<file path="src/rtl/key_filter_array.sv">
`default_nettype none
// ============================================================================
// key_filter_array: N_CH-channel key debouncer (2-FF sync, press/release
// qualification, one-shot long-press).                       Revision 1.0
// ============================================================================
module key_filter_array #(
    parameter int N_CH     = 4,
    parameter int ACT_LOW  = 1,
    parameter int DEB_CNT  = 256,
    parameter int LONG_CNT = 50000
) (
    input  logic            clk_in,
    input  logic            rst_n,
    input  logic            filt_en,
    input  logic [N_CH-1:0] key_in,
    output logic [N_CH-1:0] key_level,
    output logic [N_CH-1:0] key_press,
    output logic [N_CH-1:0] key_release,
    output logic [N_CH-1:0] key_long,
    output logic            any_held
);
    localparam int CNT_W  = $clog2(DEB_CNT + 1);
    localparam int LCNT_W = (LONG_CNT > 0) ? $clog2(LONG_CNT + 1) : 1;
    localparam logic [CNT_W-1:0] DEB_LAST  = CNT_W'(DEB_CNT - 1);
    localparam logic [N_CH-1:0]  SYNC_INIT = {N_CH{(ACT_LOW != 0)}};

    typedef enum logic [1:0] {
        IDLE        = 2'd0,
        PRESS_CHK   = 2'd1,
        PRESSED     = 2'd2,
        RELEASE_CHK = 2'd3
    } state_t;

    logic [N_CH-1:0] sync_ff1;
    logic [N_CH-1:0] sync_ff2;
    logic [N_CH-1:0] active;

    // Synchroniser resets to the idle key level so no false edge follows reset.
    always_ff @(posedge clk_in or negedge rst_n) begin
        if (!rst_n) begin
            sync_ff1 <= SYNC_INIT;
            sync_ff2 <= SYNC_INIT;
        end else begin
            sync_ff1 <= key_in;
            sync_ff2 <= sync_ff1;
        end
    end

    assign active = (ACT_LOW != 0) ? ~sync_ff2 : sync_ff2;

    always_ff @(posedge clk_in or negedge rst_n) begin
        if (!rst_n) begin
            any_held <= 1'b0;
        end else begin
            any_held <= |key_level;
        end
    end

    for (genvar i = 0; i < N_CH; i++) begin : g_ch
        state_t           state;
        state_t           state_nxt;
        logic [CNT_W-1:0] cnt;
        logic [CNT_W-1:0] cnt_nxt;
        logic             level;
        logic             level_nxt;
        logic             press;
        logic             press_nxt;
        logic             rel;
        logic             rel_nxt;
        logic             lcnt_clr;
        logic             lcnt_adv;

        always_ff @(posedge clk_in or negedge rst_n) begin
            if (!rst_n) begin
                state <= IDLE;
                cnt   <= '0;
                level <= 1'b0;
                press <= 1'b0;
                rel   <= 1'b0;
            end else begin
                state <= state_nxt;
                cnt   <= cnt_nxt;
                level <= level_nxt;
                press <= press_nxt;
                rel   <= rel_nxt;
            end
        end

        always_comb begin
            state_nxt = state;
            cnt_nxt   = cnt;
            level_nxt = level;
            press_nxt = 1'b0;
            rel_nxt   = 1'b0;
            lcnt_clr  = 1'b0;
            lcnt_adv  = 1'b0;
            if (!filt_en) begin
                // Disable drops the key silently: no release pulse.
                state_nxt = IDLE;
                cnt_nxt   = '0;
                level_nxt = 1'b0;
                lcnt_clr  = 1'b1;
            end else begin
                case (state)
                    IDLE: begin
                        if (active[i]) begin
                            state_nxt = PRESS_CHK;
                            cnt_nxt   = CNT_W'(1);
                        end else begin
                            cnt_nxt = '0;
                        end
                    end
                    PRESS_CHK: begin
                        if (!active[i]) begin
                            state_nxt = IDLE;
                            cnt_nxt   = '0;
                        end else if (cnt == DEB_LAST) begin
                            state_nxt = PRESSED;
                            cnt_nxt   = '0;
                            level_nxt = 1'b1;
                            press_nxt = 1'b1;
                            lcnt_clr  = 1'b1;
                        end else begin
                            cnt_nxt = cnt + CNT_W'(1);
                        end
                    end
                    PRESSED: begin
                        if (!active[i]) begin
                            state_nxt = RELEASE_CHK;
                            cnt_nxt   = CNT_W'(1);
                        end else begin
                            lcnt_adv = 1'b1;
                        end
                    end
                    RELEASE_CHK: begin
                        // A release glitch keeps the long-press timer running.
                        lcnt_adv = 1'b1;
                        if (active[i]) begin
                            state_nxt = PRESSED;
                            cnt_nxt   = '0;
                        end else if (cnt == DEB_LAST) begin
                            state_nxt = IDLE;
                            cnt_nxt   = '0;
                            level_nxt = 1'b0;
                            rel_nxt   = 1'b1;
                        end else begin
                            cnt_nxt = cnt + CNT_W'(1);
                        end
                    end
                    default: begin
                        state_nxt = IDLE;
                        cnt_nxt   = '0;
                        level_nxt = 1'b0;
                    end
                endcase
            end
        end

        assign key_level[i]   = level;
        assign key_press[i]   = press;
        assign key_release[i] = rel;

        if (LONG_CNT > 0) begin : g_long
            localparam logic [LCNT_W-1:0] LCNT_MAX  = LCNT_W'(LONG_CNT);
            localparam logic [LCNT_W-1:0] LCNT_FIRE = LCNT_W'(LONG_CNT - 1);
            logic [LCNT_W-1:0] lcnt;
            logic              long_done;
            logic              long_q;

            always_ff @(posedge clk_in or negedge rst_n) begin
                if (!rst_n) begin
                    lcnt      <= '0;
                    long_done <= 1'b0;
                    long_q    <= 1'b0;
                end else begin
                    long_q <= 1'b0;
                    if (lcnt_clr) begin
                        lcnt      <= '0;
                        long_done <= 1'b0;
                    end else if (lcnt_adv) begin
                        if (lcnt != LCNT_MAX) begin
                            lcnt <= lcnt + LCNT_W'(1);
                        end
                        if ((lcnt == LCNT_FIRE) && !long_done) begin
                            long_q    <= 1'b1;
                            long_done <= 1'b1;
                        end
                    end
                end
            end

            assign key_long[i] = long_q;
        end else begin : g_no_long
            assign key_long[i] = 1'b0;
        end
    end

endmodule
`default_nettype wire
</file>
<file path="config.mk">
export PLATFORM = asap7
export DESIGN_NAME = key_filter_array
export DESIGN_NICKNAME = d
export VERILOG_FILES = /design/src/rtl/key_filter_array.sv
export SDC_FILE = /design/constraint.sdc
export NUM_CORES = 1
export LEC_CHECK = 0
export ABC_AREA = 1
export BUFFER_PORTS_ARGS = -buffer_cell BUFx4_ASAP7_75t_R
export CORE_ASPECT_RATIO = 0.7
export CORE_MARGIN = 1.2
export CORE_UTILIZATION = 40
export CORNER = WC
export DETAILED_ROUTE_END_ITERATION = 10
export GPL_TIMING_DRIVEN = 0
export SLEW_MARGIN = 30
export SYNTH_ARGS = -nofsm -noshare
export SYNTH_HDL_FRONTEND = slang
export SYNTH_SLANG_ARGS = --single-unit
</file>
<file path="constraint.sdc">
# times in ps, capacitances in fF
create_clock -name clk_in -period 580 [get_ports clk_in]
set_input_delay 116 -clock clk_in [delete_from_list [all_inputs] [get_ports clk_in]]
set_output_delay 116 -clock clk_in [all_outputs]
set_load 2 [all_outputs]
</file>
<file path="asap7_excerpts/config.mk">
# From asap7/config.mk (excerpt)
# The design's config.mk overrides what is set with ?=.
export DONT_USE_CELLS          = *x1p*_ASAP7* *xp*_ASAP7*
export DONT_USE_CELLS          += SDF* ICG*
export IO_PLACER_H             ?= M4
export IO_PLACER_V             ?= M5
export MIN_ROUTING_LAYER       ?= M2
export MIN_CLK_ROUTING_LAYER   ?= M4
export MAX_ROUTING_LAYER       ?= M7
</file>
<file path="asap7_excerpts/tech.lef">
# From asap7/lef/asap7_tech_1x_201209.lef (excerpt)
LAYER M1
  TYPE ROUTING ;
  DIRECTION VERTICAL ;
  PITCH 0.036 ;
  WIDTH 0.018 ;
END M1
LAYER M2
  TYPE ROUTING ;
  DIRECTION HORIZONTAL ;
  WIDTH 0.018 ;
  PITCH 0.045 0.036 ;
END M2
LAYER M3
  TYPE ROUTING ;
  DIRECTION VERTICAL ;
  PITCH 0.036 ;
  WIDTH 0.018 ;
END M3
LAYER M4
  TYPE ROUTING ;
  DIRECTION HORIZONTAL ;
  PITCH 0.048 ;
  WIDTH 0.024 ;
END M4
LAYER M5
  TYPE ROUTING ;
  DIRECTION VERTICAL ;
  PITCH 0.048 ;
  WIDTH 0.024 ;
END M5
LAYER M6
  TYPE ROUTING ;
  DIRECTION HORIZONTAL ;
  PITCH 0.064 ;
  WIDTH 0.032 ;
END M6
LAYER M7
  TYPE ROUTING ;
  DIRECTION VERTICAL ;
  PITCH 0.064 ;
  WIDTH 0.032 ;
  TYPE ROUTING ;
  DIRECTION VERTICAL ;
END M7
# From asap7/lef/asap7sc7p5t_28_R_1x_220121a.lef (excerpt)
SITE asap7sc7p5t
  CLASS CORE ;
  SIZE 0.054 BY 0.270 ;
END asap7sc7p5t
</file>
<file path="asap7_excerpts/setRC.tcl">
# From asap7/setRC.tcl (excerpt)
# Resistance in kohm and capacitance in fF, per um of wire. Final timing uses extracted values instead.
set_layer_rc -layer M2 -resistance 4.62311E-02 -capacitance 1.84542E-01
set_layer_rc -layer M3 -resistance 3.63251E-02 -capacitance 1.53955E-01
set_layer_rc -layer M4 -resistance 2.03083E-02 -capacitance 1.89434E-01
set_layer_rc -layer M5 -resistance 1.93005E-02 -capacitance 1.71593E-01
set_layer_rc -layer M6 -resistance 1.18619E-02 -capacitance 1.76146E-01
set_layer_rc -layer M7 -resistance 1.25311E-02 -capacitance 1.47030E-01
set_wire_rc -signal -resistance 3.23151E-02 -capacitance 1.73323E-01
set_wire_rc -clock -resistance 5.13971E-02 -capacitance 1.44549E-01
</file>
<file path="asap7_excerpts/cells.lib">
/* Excerpt of the cell library that the flow read, with its values unchanged. It holds, for a
   selection of cell families, the type with the most instances after synthesis of run 1. Some cells
   of the worst setup path after synthesis of run 1 are included. Some of that path's arcs have
   their delay table, with only the index points near the path's slews and loads. Of an arc's
   conditions, only those that set its delay on the path are kept. Further tables are examples, with
   their first few index points only. All files have the units and conditions of the first. Other
   cells, attributes and tables are omitted. */
/* asap7/lib/NLDM/asap7sc7p5t_AO_RVT_SS_nldm_211120.lib.gz */
library (asap7sc7p5t_AO_RVT_SS_nldm_211120) {
  delay_model : table_lookup;
  capacitive_load_unit (1,ff);
  leakage_power_unit : "1pW";
  time_unit : "1ps";
  voltage_unit : "1V";
  input_threshold_pct_fall : 50;
  input_threshold_pct_rise : 50;
  nom_temperature : 100;
  nom_voltage : 0.63;
  output_threshold_pct_fall : 50;
  output_threshold_pct_rise : 50;
  slew_lower_threshold_pct_fall : 10;
  slew_lower_threshold_pct_rise : 10;
  slew_upper_threshold_pct_fall : 90;
  slew_upper_threshold_pct_rise : 90;
  operating_conditions (PVT_0P63V_100C) {
    process : 1;
    temperature : 100;
    voltage : 0.63;
  }
  lu_table_template (delay_template_7x7_x1) {
    variable_1 : input_net_transition;
    variable_2 : total_output_net_capacitance;
  }
  cell (AO21x2_ASAP7_75t_R) {
    area : 0.10206;
    pin (Y) {
      direction : output;
      function : "(A1 * A2) + (B)";
      max_capacitance : 92.16;
      timing () {
        related_pin : "B";
        timing_sense : positive_unate;
        timing_type : combinational;
        when : "(!A1 * A2)";
        cell_fall (delay_template_7x7_x1) {
          index_1 ("40, 80");
          index_2 ("1.44, 2.88");
          values ( \
            "47.041, 52.3515", \
            "55.139, 60.6641" \
          );
        }
      }
    }
    pin (A1) {
      direction : input;
      capacitance : 0.514953;
    }
    pin (A2) {
      direction : input;
      capacitance : 0.529686;
    }
    pin (B) {
      direction : input;
      capacitance : 0.530288;
    }
  }
  cell (AOI21x1_ASAP7_75t_R) {
    area : 0.11664;
    pin (Y) {
      direction : output;
      function : "(!A1 * !B) + (!A2 * !B)";
      max_capacitance : 23.04;
      timing () {
        related_pin : "A2";
        timing_sense : negative_unate;
        timing_type : combinational;
        cell_rise (delay_template_7x7_x1) {
          index_1 ("10, 20");
          index_2 ("5.76, 11.52");
          values ( \
            "48.3105, 84.7338", \
            "50.951, 87.3792" \
          );
        }
      }
    }
    pin (A1) {
      direction : input;
      capacitance : 1.02945;
    }
    pin (A2) {
      direction : input;
      capacitance : 0.885352;
    }
    pin (B) {
      direction : input;
      capacitance : 1.06635;
    }
  }
}
/* asap7/lib/NLDM/asap7sc7p5t_INVBUF_RVT_SS_nldm_220122.lib.gz */
library (asap7sc7p5t_INVBUF_RVT_SS_nldm_211120) {
  lu_table_template (delay_template_7x7_x1) {
    variable_1 : input_net_transition;
    variable_2 : total_output_net_capacitance;
  }
  cell (INVx1_ASAP7_75t_R) {
    area : 0.04374;
    leakage_power () {
      value : 707.158;
    }
    pin (Y) {
      direction : output;
      function : "!A";
      max_capacitance : 46.08;
    }
    pin (A) {
      direction : input;
      capacitance : 0.578766;
    }
  }
  cell (INVx4_ASAP7_75t_R) {
    area : 0.08748;
    pin (Y) {
      direction : output;
      function : "!A";
      max_capacitance : 184.32;
      timing () {
        related_pin : "A";
        timing_sense : negative_unate;
        timing_type : combinational;
        cell_fall (delay_template_7x7_x1) {
          index_1 ("80, 160, 320");
          index_2 ("2.88, 5.76");
          values ( \
            "23.169, 31.2518", \
            "31.1597, 42.3885", \
            "41.7039, 57.6585" \
          );
        }
      }
    }
    pin (A) {
      direction : input;
      capacitance : 2.17094;
    }
  }
}
/* asap7/lib/NLDM/asap7sc7p5t_OA_RVT_SS_nldm_211120.lib.gz */
library (asap7sc7p5t_OA_RVT_SS_nldm_211120) {
  lu_table_template (delay_template_7x7_x1) {
    variable_1 : input_net_transition;
    variable_2 : total_output_net_capacitance;
  }
  cell (OAI21x1_ASAP7_75t_R) {
    area : 0.11664;
    pin (Y) {
      direction : output;
      function : "(!A1 * !A2) + (!B)";
      max_capacitance : 46.08;
      timing () {
        related_pin : "A2";
        timing_sense : negative_unate;
        timing_type : combinational;
        cell_rise (delay_template_7x7_x1) {
          index_1 ("10, 20, 40");
          index_2 ("0.72, 1.44");
          values ( \
            "16.3733, 20.9956", \
            "18.913, 23.5581", \
            "23.016, 28.2691" \
          );
        }
      }
    }
    pin (A1) {
      direction : input;
      capacitance : 1.02824;
    }
    pin (A2) {
      direction : input;
      capacitance : 0.874367;
    }
    pin (B) {
      direction : input;
      capacitance : 1.16756;
    }
  }
}
/* asap7/lib/NLDM/asap7sc7p5t_SEQ_RVT_SS_nldm_220123.lib */
library (asap7sc7p5t_SEQ_RVT_SS_nldm_220123) {
  lu_table_template (delay_template_7x7) {
    variable_1 : input_net_transition;
    variable_2 : total_output_net_capacitance;
  }
  power_lut_template (passive_power_template_7x1) {
    variable_1 : input_transition_time;
  }
  cell (DFFASRHQNx1_ASAP7_75t_R) {
    area : 0.37908;
    leakage_power () {
      value : 4004.39;
    }
    pin (QN) {
      direction : output;
      function : "IQN";
      max_capacitance : 46.08;
      timing () {
        related_pin : "CLK";
        timing_sense : non_unate;
        timing_type : rising_edge;
        cell_rise (delay_template_7x7) {
          index_1 ("5, 10");
          index_2 ("1.44, 2.88, 5.76, 11.52");
          values ( \
            "83.5419, 97.0244, 119.339, 158.132", \
            "85.3986, 98.8772, 121.191, 159.987" \
          );
        }
      }
    }
    pin (CLK) {
      direction : input;
      capacitance : 0.433982;
      internal_power () {
        when : "(!D * !RESETN * !SETN * !QN)";
        rise_power (passive_power_template_7x1) {
          index_1 ("5, 10");
          values ( \
            "0.212268, 0.210696" \
          );
        }
      }
    }
    pin (D) {
      direction : input;
      capacitance : 0.527811;
    }
    pin (RESETN) {
      direction : input;
      capacitance : 0.704025;
    }
    pin (SETN) {
      direction : input;
      capacitance : 1.02641;
    }
    ff (IQN,IQNN) {
      clear : "!SETN";
      clocked_on : "CLK";
      next_state : "!D";
      preset : "!RESETN";
    }
  }
}
/* asap7/lib/NLDM/asap7sc7p5t_SIMPLE_RVT_SS_nldm_211120.lib.gz */
library (asap7sc7p5t_SIMPLE_RVT_SS_nldm_211120) {
  lu_table_template (delay_template_7x7_x1) {
    variable_1 : input_net_transition;
    variable_2 : total_output_net_capacitance;
  }
  power_lut_template (power_template_7x7_x1) {
    variable_1 : input_transition_time;
    variable_2 : total_output_net_capacitance;
  }
  cell (NAND2x1_ASAP7_75t_R) {
    area : 0.08748;
    leakage_power () {
      value : 1019.9;
    }
    pin (Y) {
      direction : output;
      function : "(!A) + (!B)";
      max_capacitance : 46.08;
      internal_power () {
        related_pin : "B";
        rise_power (power_template_7x7_x1) {
          index_1 ("5, 10, 20");
          index_2 ("0.72, 1.44");
          values ( \
            "0.154834, 0.159677", \
            "0.148475, 0.154539", \
            "0.143537, 0.146808" \
          );
        }
      }
    }
    pin (A) {
      direction : input;
      capacitance : 0.924899;
    }
    pin (B) {
      direction : input;
      capacitance : 0.924444;
    }
  }
  cell (NAND2x2_ASAP7_75t_R) {
    area : 0.1458;
    pin (Y) {
      direction : output;
      function : "(!A) + (!B)";
      max_capacitance : 92.16;
      timing () {
        related_pin : "A";
        timing_sense : negative_unate;
        timing_type : combinational;
        cell_rise (delay_template_7x7_x1) {
          index_1 ("20, 40, 80");
          index_2 ("1.44, 2.88");
          values ( \
            "20.1572, 24.9434", \
            "26.9107, 32.4294", \
            "36.1558, 43.7543" \
          );
        }
      }
    }
    pin (A) {
      direction : input;
      capacitance : 1.79122;
    }
    pin (B) {
      direction : input;
      capacitance : 1.91095;
    }
  }
  cell (NOR2x2_ASAP7_75t_R) {
    area : 0.1458;
    pin (Y) {
      direction : output;
      function : "(!A * !B)";
      max_capacitance : 92.16;
      timing () {
        related_pin : "A";
        timing_sense : negative_unate;
        timing_type : combinational;
        cell_fall (delay_template_7x7_x1) {
          index_1 ("80, 160");
          index_2 ("1.44, 2.88, 5.76");
          values ( \
            "32.3433, 38.6908, 49.063", \
            "44.9581, 53.5705, 68.2918" \
          );
        }
      }
    }
    pin (A) {
      direction : input;
      capacitance : 1.81013;
    }
    pin (B) {
      direction : input;
      capacitance : 1.92722;
    }
  }
}
</file>
**Cells and area after synthesis of run 1, for the excerpt's cell types**

Instances and area:

| library cell | number | area of all instances (um^2) |
|---|---|---|
| INVx1 | 144 | 6.299 |
| DFFASRHQNx1 | 137 | 51.934 |
| NAND2x1 | 105 | 9.185 |
| AOI21x1 | 51 | 5.949 |
| OAI21x1 | 45 | 5.249 |
| NAND2x2 | 8 | 1.166 |
| NOR2x2 | 3 | 0.437 |
| INVx4 | 2 | 0.175 |
| AO21x2 | 1 | 0.102 |
| other types (28) | 406 | 39.643 |
| all cells | 902 | 120.139 |

**Cell delays on the worst setup path before layout of run 1**

OpenSTA, ideal clock, no wires.

- Path kind: register to register
- Launch clock arrival: 0.0 ps

Arc by arc:

| library cell | pins | edges | slew at the input (ps) | fanout | load (fF) | cell delay (ps) | arrival at the output (ps) |
|---|---|---|---|---|---|---|---|
| DFFASRHQNx1 | CLK->QN | rise->rise | 0.0 | 4 | 4.79 | 109.9 | 109.9 |
| NOR2x2 | A->Y | rise->fall | 87.8 | 4 | 3.19 | 41.3 | 151.2 |
| NAND2x2 | A->Y | fall->rise | 41.3 | 1 | 1.93 | 29.1 | 180.3 |
| NOR2x2 | B->Y | rise->fall | 30.8 | 2 | 2.45 | 21.6 | 201.9 |
| NAND2x2 | B->Y | fall->rise | 23.3 | 2 | 2.60 | 22.7 | 224.6 |
| INVx3 | A->Y | rise->fall | 39.8 | 4 | 2.96 | 19.7 | 244.2 |
| AOI21x1 | A2->Y | fall->rise | 19.8 | 10 | 10.21 | 79.0 | 323.3 |
| INVx4 | A->Y | rise->fall | 152.3 | 6 | 4.71 | 37.3 | 360.6 |
| AO21x2 | B->Y | fall->fall | 42.8 | 2 | 1.94 | 49.5 | 410.0 |
| OAI21x1 | A2->Y | fall->rise | 20.7 | 1 | 0.53 | 17.8 | 427.9 |

- Arrival time: 427.9 ps
- Required time: 540.0 ps
- Path slack: 112.2 ps

==> metrics.cfg, run 1 <==
[outcome]
status=finished, final reports clean

[sta]
clock_skew_ps=8.52
max_freq_ghz=1.94
setup_ws_ps=65.7
hold_viol_final=0
period_share_pct=88.7
drv_slew=0
rsz0062_at_grt=no
worst_hold_slack_ps=10.8
final-setup-viol-count=0
fin_setup_tns_ps=0
worst_pin_slew_ps=192
period_minus_slack_ps=514
slew-limit-headroom_pct=39.9

[setup_path]
max_stage_delay_ps=121
path_cells=NOR2x2 -> NAND2x2 -> NOR2x2 -> NAND2x2 -> INVx3 -> AOI21x1 -> INVx4 -> AO21x2 -> OAI21x1
worst_ep_arrival_time_ps=604
critPathSlowestCell=DFFASRHQNx1
crit_type=flip-flop to flip-flop
startpoint_type=flip-flop
critPathMaxFanout=10
crit_family=compound AO/OA/AOI/OAI gates
critical_path_required_ps=670
end_kind=flip-flop
crit_buf_inv=2

[placement]
hpwl_mm=1.46
dp.cells=1169
portBuffers=23
placed_cell_area_sq_um=133
dp_slack_ps=43.9
gp_congestion=0.535

[floorplanning]
start_util_pct=40.7
ios=24
chipHeight_um=16.9
row_count=53
core_area_sq_um=295
dieArea_sq_um=391
fp.dieW_um=23.1

[synth]
yosys-top-cells-area=DFFASRHQNx1 43%, NAND2x1 7.6%, NOR2x1 7.6%
ys_ff_latch=137
ys_seq_area_share_pct=43.2
synth_top_cell_area_share_pct=43.2
synth_area_sq_um=120
synth_commonest_cells=144 x INVx1, 137 x DFFASRHQNx1, 105 x NAND2x1, 105 x NOR2x1, 55 x AND2x2
yosys_warnings=1
postSynth.asyncResetShare_pct=100
ys.flop_type=DFFASRHQNx1
syn_inst=902
syn_avg_cell_area_sq_um=0.133
yosysTopAreaCell=DFFASRHQNx1
synth_cell_type_count=37
synth_most_common_cell=INVx1

[clock_tree]
root_buffer=BUFx4
htree_levels=4
clock-sinks=137
clk_pin_slew_worst_paths_ps=23
clk_path_buf_depth=2
cts-resized-gates=0
clkLatencyLatePin_ps=128
numCtsBuffers=17
cts_setup_buffers=0
cts_tree=done

[finish]
seq_area_sq_um=51.9
diodes=0
final_nets=1094
final_cells=1206
drive_gt1_share_pct=19.8
utilization_pct=46.8
final_area_sq_um=138
multiInputGateArea_sq_um=58.8
syn_to_final_growth_pct=15.0
fillCellCount=1613

[drt]
antenna_left=0
vias=7749
wl_mm=1.99
drc=0
wl_per_cell_um=1.65
viasPerCell=6.43
drt_pass1_iterations=4
dr_wl_m4_um=111
wl_m3_um=850
wirelength_m2_mm=1.00
drtIter0Drc=93

[global_route]
grt_max_degree=60
grt_pass1_wl_mm=3.37
grt_util_all_layers_pct=6.57
grt_pass1_vias=7136
grt-ovfl-total=0

[power_and_ir_drop]
power_mw=0.528
p_leak_nw=1420
ir_worst_vdd_mv=1.85
powerDensity_nw_per_um2=3820

[min_path]
hp-class=input pin to asynchronous set/reset pin

[job]
drv_cap=0

==> final cells by class <==
class / count / area share (%)
tap: 106 / 2.24
multi-input combinational: 580 / 42.6
tie: 137 / 4.34
clock inverter: 8 / 0.485
inverter: 151 / 4.91
clock buffer: 24 / 3.34
sequential: 137 / 37.6
timing repair buffer: 30 / 2.67
buffer: 33 / 1.84
==> state kept, by name (all words and copies together), names as in the netlist <==
signal and cells:
g_ch.g_long.lcnt 64, g_ch.g_long.long_q 4, g_ch.rel 4, any_held 1, g_ch.press 4, g_ch.state 8
sync_ff2 4, g_ch.cnt 36, sync_ff1 4, g_ch.level 4, g_ch.g_long.long_done 4
==> power breakdown <==
part           leakage, nW  internal (mW)  switching, mW
Sequential             258          0.151         0.0170
Combinational         1060         0.0531         0.0826
Clock                  105          0.133         0.0895
==> cell families after synthesis <==
logic type / Yosys count / share of synthesized area (%)
flip-flops: 137 / 43.2
other: 1 / 0.0364
AND/OR/NAND/NOR: 392 / 30.9
buffers and inverters: 184 / 7.75
AO/OA/AOI/OAI: 175 / 16.4
XOR/XNOR: 13 / 1.74
==> worst reg2reg max path: stages, from the launching register on <==
cell and delay, ps:
DFFASRHQNx1 121, NOR2x2 44, NAND2x2 30, NOR2x2 22, NAND2x2 24, INVx3 21, AOI21x1 91, INVx4 51
AO21x2 54, OAI21x1 19
==> worst paths after layout <==
| kind | to | cells after the start | slack (ps) | start |
|---|---|---|---|---|
| min in group clk_in | sync_ff1[3]$_DFF_PN1_ | 2 | 25 | key_in[3] |
| max | g_ch[3].g_long.lcnt[4]$_DFFE_PN0P_ | 9 | 66 | g_ch[3].cnt[0]$_DFFE_PN0P_ |
| max in group asynchronous | sync_ff2[1]$_DFF_PN1_ | 3 | 418 | rst_n |
| max reg2reg | g_ch[3].g_long.lcnt[4]$_DFFE_PN0P_ | 9 | 66 | g_ch[3].cnt[0]$_DFFE_PN0P_ |
| min reg2reg | sync_ff2[2]$_DFF_PN1_ | 1 | 68 | sync_ff1[2]$_DFF_PN1_ |
| min | g_ch[0].g_long.lcnt[14]$_DFFE_PN0P_ | 2 | 11 | rst_n |
==> what timing repair did <==
| item | 4_1_cts | 5_1_grt |
|---|---|---|
| setup endpoints to repair | 0 | 0 |
| hold endpoints to repair | 34 | 0 |
| hold buffers | 5 | 0 |
==> routing by layer <==
layer  up-vias  global-route usage (%)  part of all wire, %
M1        3096                       -                    -
M2        4394                    17.7                   50
M3         232                    11.3                   43
M4          27                    2.30                  5.6
M5           0                    1.15                  1.3
M6           0                       0                    0
M7           -                       0                    0
==> layout by cell type (no fill, tap or decap), types with 3 or more instances in the layout <==
cell type,Yosys,final
OA21x2,23,23
AND3x1,51,51
OAI21x1,45,45
BUFx3,4,4
AO21x1,34,34
TIEHIx1,1,137
BUFx10,0,21
OR3x1,13,13
INVx3,1,5
NOR3x1,11,11
AOI21x1,51,51
OA211x2,4,4
NAND2x2,8,8
OR2x2,7,7
INVx1,144,144
NOR2x2,3,3
AOI211x1,4,4
INVx2,4,4
INVx4,2,4
AND2x2,55,55
XOR2x2,11,11
BUFx4,0,23
BUFx2,28,34
NOR2x1,105,105
NAND3x1,14,14
OAI22x1,7,7
AND5x1,4,4
AND4x1,13,13
NAND2x1,105,105
DFFASRHQNx1,137,137
No activity file was read; power rests on OpenSTA's default activity.
==> run 2: changes to the inputs <==
Settings changed: CORE_MARGIN 1.2 to 0.5, GPL_TIMING_DRIVEN 0 to 1, SKIP_LAST_GASP set to 1.
==> metrics.cfg, run 2 (synthesis results as in run 1) <==
[power_and_ir_drop]
ir_worst_vdd_mv=1.60  ; -14%
p_leak_nw=1380  ; -3.1%
powerDensity_nw_per_um2=3820  ; about the same
power_mw=0.523  ; -0.94%

[floorplanning]
fp.dieW_um=21.7  ; -6.1%
start_util_pct=40.7  ; unchanged
dieArea_sq_um=337  ; -14%
chipHeight_um=15.5  ; -8.3%
ios=24  ; unchanged
row_count=53  ; unchanged
core_area_sq_um=295  ; unchanged

[global_route]
busiest_layer=M2
use_m3_pct=12.0  ; +0.76 points
use_m4_pct=2.51  ; +0.21 points
grt_util_all_layers_pct=7.59  ; +1.0 points
grt_max_degree=70  ; +17%
m2_usage_pct=21.6  ; +4.0 points
grt-ovfl-total=0  ; unchanged
grt_pass1_vias=6778  ; -5.0%
grt_pass1_wl_mm=3.34  ; -0.98%

[sta]
fin_setup_tns_ps=0  ; unchanged
rsz0062_at_grt=no
drv_slew=0  ; unchanged
clock_skew_ps=7.54  ; -0.980 ps
hold_viol_final=0  ; unchanged
period_share_pct=88.1  ; -0.53 points
worst_pin_slew_ps=155  ; -37.7 ps
slew-limit-headroom_pct=51.7  ; +12 points
setup_ws_ps=68.8  ; +3.08 ps
max_freq_ghz=1.96  ; +0.60%
final-setup-viol-count=0  ; unchanged
period_minus_slack_ps=511  ; -3.08 ps

[clock_tree]
root_buffer=BUFx4
htree_levels=4  ; unchanged
cts_setup_buffers=0  ; unchanged
clk_path_buf_depth=2  ; unchanged
clkLatencyLatePin_ps=127  ; -2 ps
clk_pin_slew_worst_paths_ps=24  ; about the same
clock-sinks=137  ; unchanged
numCtsBuffers=17  ; unchanged
cts_tree=done

[outcome]
status=finished, final reports clean

[finish]
syn_to_final_growth_pct=13.9
mostFrequentLayoutCell=INVx1
multiInputGateArea_sq_um=58.8  ; unchanged
fillCellCount=1538  ; -4.6%
final_cells=1194  ; -1.0%
seq_area_sq_um=51.9  ; unchanged
largestRegisters=g_ch.g_long.lcnt x64, g_ch.cnt x36, g_ch.state x8
diodes=0  ; unchanged
regMostFlops=g_ch.g_long.lcnt
largest_reg_flops=64  ; unchanged
drive_gt1_share_pct=18.9  ; -0.88 points
final_nets=1082  ; -1.1%
mostFrequentLayoutCells=144 x INVx1, 137 x DFFASRHQNx1, 137 x TIEHIx1, 105 x NOR2x1, 105 x NAND2x1
utilization_pct=46.3  ; -0.45 points

[drt]
drc=0  ; unchanged
dr_wl_m4_um=131  ; +18%
antenna_left=0  ; unchanged
vias=7794  ; +0.58%
drt_pass1_iterations=5  ; +1
wl_m3_um=827  ; -2.7%
wl_mm=1.98  ; -0.75%
wl_per_cell_um=1.66  ; +0.24%
drtIter0Drc=161  ; +73%
wirelength_m2_um=989  ; -1.4%
viasPerCell=6.53  ; +1.6%

[placement]
dp_slack_ps=27.4  ; -16.5 ps
gp_congestion=0.537  ; +0.37%
dp.cells=1154  ; -1.3%
portBuffers=23  ; unchanged
hpwl_mm=1.49  ; +2.2%

[setup_path]
startpoint_type=flip-flop
critical_path_required_ps=671  ; about the same
rr_worst_depth=8  ; -1
worst_ep_arrival_time_ps=603  ; -2 ps
crit_type=flip-flop to flip-flop
critPathMaxFanout=6  ; -4
end_kind=flip-flop

[min_path]
hp-class=input pin to asynchronous set/reset pin

[job]
drv_cap=0  ; unchanged

-- run 2: path summary, 6_finish.rpt --
check                                                        to  slack (ps)                         start
min in group clk_in                       sync_ff1[0]$_DFF_PN1_          27                     key_in[0]
min reg2reg                               sync_ff2[1]$_DFF_PN1_          65         sync_ff1[1]$_DFF_PN1_
max in group asynchronous  g_ch[1].g_long.long_done$_DFFE_PN0P_         386                         rst_n
max reg2reg                  g_ch[1].g_long.lcnt[8]$_DFFE_PN0P_          69  g_ch[1].state[1]$_DFFE_PN0P_
min                         g_ch[0].g_long.lcnt[12]$_DFFE_PN0P_          23                         rst_n
max                          g_ch[1].g_long.lcnt[8]$_DFFE_PN0P_          69  g_ch[1].state[1]$_DFFE_PN0P_
-- run 2: layer usage --
layer	part of all wire [%]	vias up
M1	-	3072
M2	50	4380
M3	42	302
M4	6.6	40
M5	1.5	0
M6	0	0
M7	0	-
-- run 2: area by class of cell --
class / instances / area share, %
Multi-Input combinational cell: 580 / 43.0
Inverter: 151 / 4.96
Clock inverter: 11 / 0.757
Timing Repair Buffer: 51 / 3.63
Sequential cell: 137 / 38.0
Tap cell: 106 / 2.26
Tie cell: 137 / 4.38
Clock buffer: 21 / 3.04
-- run 2: what timing repair did --
action,4_1_cts,5_1_grt
endpoints found under the hold margin,4,10
gates resized for setup,0,0
hold buffers,4,2
-- run 2: metrics by stage --
step                      hold WS [ps]  area, sq um
after floorplan                   67.2          126
after global placement            67.6          131
after detailed placement          67.6          131
after CTS                         7.80          136
after global routing              13.1          137
final                             23.0          137
-- run 2: where the power goes --
| part | leakage, nW | switching, mW | total (mW) | internal (mW) |
|---|---|---|---|---|
| sequential | 258 | 0.0181 | 0.169 | 0.151 |
| clock | 103 | 0.0950 | 0.220 | 0.125 |
| combinational | 1020 | 0.0810 | 0.133 | 0.0515 |
-- run 2: critical path, stage by stage (launching register included) --
cell	delay, ps
DFFASRHQNx1	116
INVx1	64
NAND2x1	29
AO21x1	48
AOI21x1	48
INVx1	65
NAND2x2	59
NAND2x1	24
AOI21x1	21
==> run 3: changes to the inputs <==
Settings changed: CTS_BUF_LIST set to BUFx8_ASAP7_75t_R BUFx16f_ASAP7_75t_R.
Clock period 580 ps to 540 ps, I/O delays scaled along.
==> metrics.cfg, run 3 (synthesis results as in run 1) <==
[outcome]
status=finished, final reports clean

[setup_path]
r2r-end=g_ch[0].g_long.lcnt[14]$_DFFE_PN0P_
r2r-start=g_ch[0].cnt[0]$_DFFE_PN0P_
r2r_slack_ps=52  ; -17 ps
critPathSlowestCell=DFFASRHQNx1
worst-path-stages=8  ; unchanged
critPathMaxFanout=8  ; +2
max_stage_delay_ps=110  ; -6 ps
crit_family=simple AND/OR/NAND/NOR gates
path_cells=NOR2x1 -> NAND2x1 -> NOR2x1 -> AND3x1 -> AOI21x1 -> BUFx3 -> OAI21x1 -> AOI21x1
rr_worst_depth=8  ; unchanged
end_kind=flip-flop
crit_type=flip-flop to flip-flop
worst_ep_arrival_time_ps=565  ; -37 ps
startpoint_type=flip-flop
critical_path_required_ps=617  ; -55 ps
crit_buf_inv=1  ; -1

[clock_tree]
clk_pin_slew_worst_paths_ps=18  ; -6 ps
cts_tree=done
clock-sinks=137  ; unchanged
htree_levels=4  ; unchanged
numCtsBuffers=17  ; unchanged
cts_setup_buffers=0  ; unchanged
root_buffer=BUFx8
clkLatencyLatePin_ps=114  ; -13 ps
clk_path_buf_depth=2  ; unchanged

[power_and_ir_drop]
power.share.clock_pct=47.4  ; +5.3 points
combinationalPowerShare_pct=23.5  ; -2.0 points
sw_frac_of_total_pct=34.6  ; -2.6 points
ir_worst_vdd_mv=2.83  ; +77%
p_leak_nw=1420  ; +3.3%
p_switching_mw=0.216  ; +11%
seqPwrFrac_pct=29.1  ; -3.3 points
powerDensity_nw_per_um2=4490  ; +18%
power_mw=0.624  ; +19%
internal_power_mw=0.407  ; +24%

[finish]
mostFrequentLayoutCells=146 x INVx1, 137 x DFFASRHQNx1, 137 x TIEHIx1, 105 x NOR2x1, 105 x NAND2x1
largest_reg_flops=64  ; unchanged
diodes=0  ; unchanged
drive_gt1_share_pct=19.1  ; +0.19 points
mostFrequentLayoutCell=INVx1
fillCellCount=1571  ; +2.1%
utilization_pct=47.0  ; +0.66 points
regMostFlops=g_ch.g_long.lcnt
final_cells=1199  ; +0.42%
syn_to_final_growth_pct=15.5
final_nets=1087  ; +0.46%
final_area_sq_um=139  ; +1.4%
largestRegisters=g_ch.g_long.lcnt x64, g_ch.cnt x36, g_ch.state x8

[sta]
rsz0062_at_grt=no
period_share_pct=90.4  ; +2.3 points
worst_pin_slew_ps=155  ; +0.397 ps
period_minus_slack_ps=488  ; -22.8 ps
clock_skew_ps=9.69  ; +2.16 ps
setup_ws_ps=51.6  ; -17.2 ps
final-setup-viol-count=0  ; unchanged
fin_setup_tns_ps=0  ; unchanged
worst_hold_slack_ps=8.12  ; -14.9 ps
hold_viol_final=0  ; unchanged
max_freq_ghz=2.05  ; +4.7%
drv_slew=0  ; unchanged
slew-limit-headroom_pct=51.6  ; -0.12 points

[global_route]
grt-ovfl-total=0  ; unchanged
grt_max_degree=71  ; +1.4%
grt_util_all_layers_pct=7.47  ; -0.12 points
grt_pass1_wl_mm=3.29  ; -1.5%
grt_pass1_vias=6774  ; -0.059%

[drt]
wirelength_m2_mm=1.01  ; +2.0%
viasPerCell=6.46  ; -1.0%
wl_per_cell_um=1.66  ; +0.14%
drtIter0Drc=108  ; -33%
wl_mm=1.99  ; +0.56%
dr_wl_m4_um=112  ; -15%
wl_m3_um=843  ; +1.9%
antenna_left=0  ; unchanged
drc=0  ; unchanged
drt_pass1_iterations=4  ; -1
vias=7748  ; -0.59%

[placement]
gp_congestion=0.541  ; +0.74%
dp.cells=1163  ; +0.78%
portBuffers=23  ; unchanged
hpwl_mm=1.49  ; +0.13%
dp_slack_ps=44.3  ; +16.9 ps
placed_cell_area_sq_um=131  ; +0.52%

[min_path]
holdCritStartpoint=key_in[0]
whs_path_depth=1
hp-class=input pin to flip-flop
min_to=sync_ff1[0]$_DFF_PN1_

[floorplanning]
row_count=53  ; unchanged
start_util_pct=40.7  ; unchanged
core_area_sq_um=295  ; unchanged
dieArea_sq_um=337  ; unchanged
chipHeight_um=15.5  ; unchanged
ios=24  ; unchanged
fp.dieW_um=21.7  ; unchanged

[job]
drv_cap=0  ; unchanged

==> run 3: power groups by stage <==
stage	clock, mW	combinational [mW]	sequential, mW
floorplan	0	0.124	0.182
global placement	0	0.145	0.184
detailed placement	0	0.145	0.184
CTS	0.300	0.145	0.181
global route	0.309	0.155	0.183
finish	0.296	0.146	0.182
==> run 3: metal layers <==
metal	part of all wire [%]	global-route usage, %	vias to the layer above
M7	0	0	-
M6	0	0	0
M5	1.1	1.36	0
M4	5.6	2.45	23
M3	42	12.1	228
M2	51	21.2	4415
M1	-	-	3082
==> run 3: layout make-up <==
cell class | count | area [sq um] | share of cell area (%)
sequential | 137 | 51.9 | 37.4
multi-input combinational | 580 | 58.8 | 42.4
timing repair buffer | 56 | 5.37 | 3.87
inverter | 151 | 6.78 | 4.89
tie | 137 | 5.99 | 4.32
clock buffer | 20 | 5.83 | 4.20
clock inverter | 12 | 0.919 | 0.662
tap | 106 | 3.09 | 2.23
==> run 3: what timing repair did <==
| action | CTS | global route |
|---|---|---|
| hold buffers | 0 | 2 |
| hold endpoints to repair | 0 | 2 |
| setup endpoints to repair | 0 | 0 |
| gates resized for setup | 0 | 0 |
==> run 3: how the worst max path moves through the flow <==
stage	from	to	slack (ps)
floorplan	g_ch[3].cnt[0]$_DFFE_PN0P_	g_ch[3].g_long.lcnt[4]$_DFFE_PN0P_	72
global placement	filt_en	g_ch[0].cnt[1]$_DFFE_PN0P_	48
detailed placement	filt_en	g_ch[0].cnt[1]$_DFFE_PN0P_	44
CTS	g_ch[0].cnt[0]$_DFFE_PN0P_	g_ch[0].g_long.lcnt[14]$_DFFE_PN0P_	55
global route	g_ch[1].state[0]$_DFFE_PN0P_	g_ch[1].g_long.lcnt[8]$_DFFE_PN0P_	29
finish	g_ch[0].cnt[0]$_DFFE_PN0P_	g_ch[0].g_long.lcnt[14]$_DFFE_PN0P_	52
==> run 3: worst reg2reg max path, delay by kind of cell, from the launching register on <==
kind | cells | stage delay (ps)
AOI/OAI and AO/OA | 3 | 119
buffers and inverters | 1 | 68
DFF | 1 | 110
and+or+nand+nor | 4 | 155
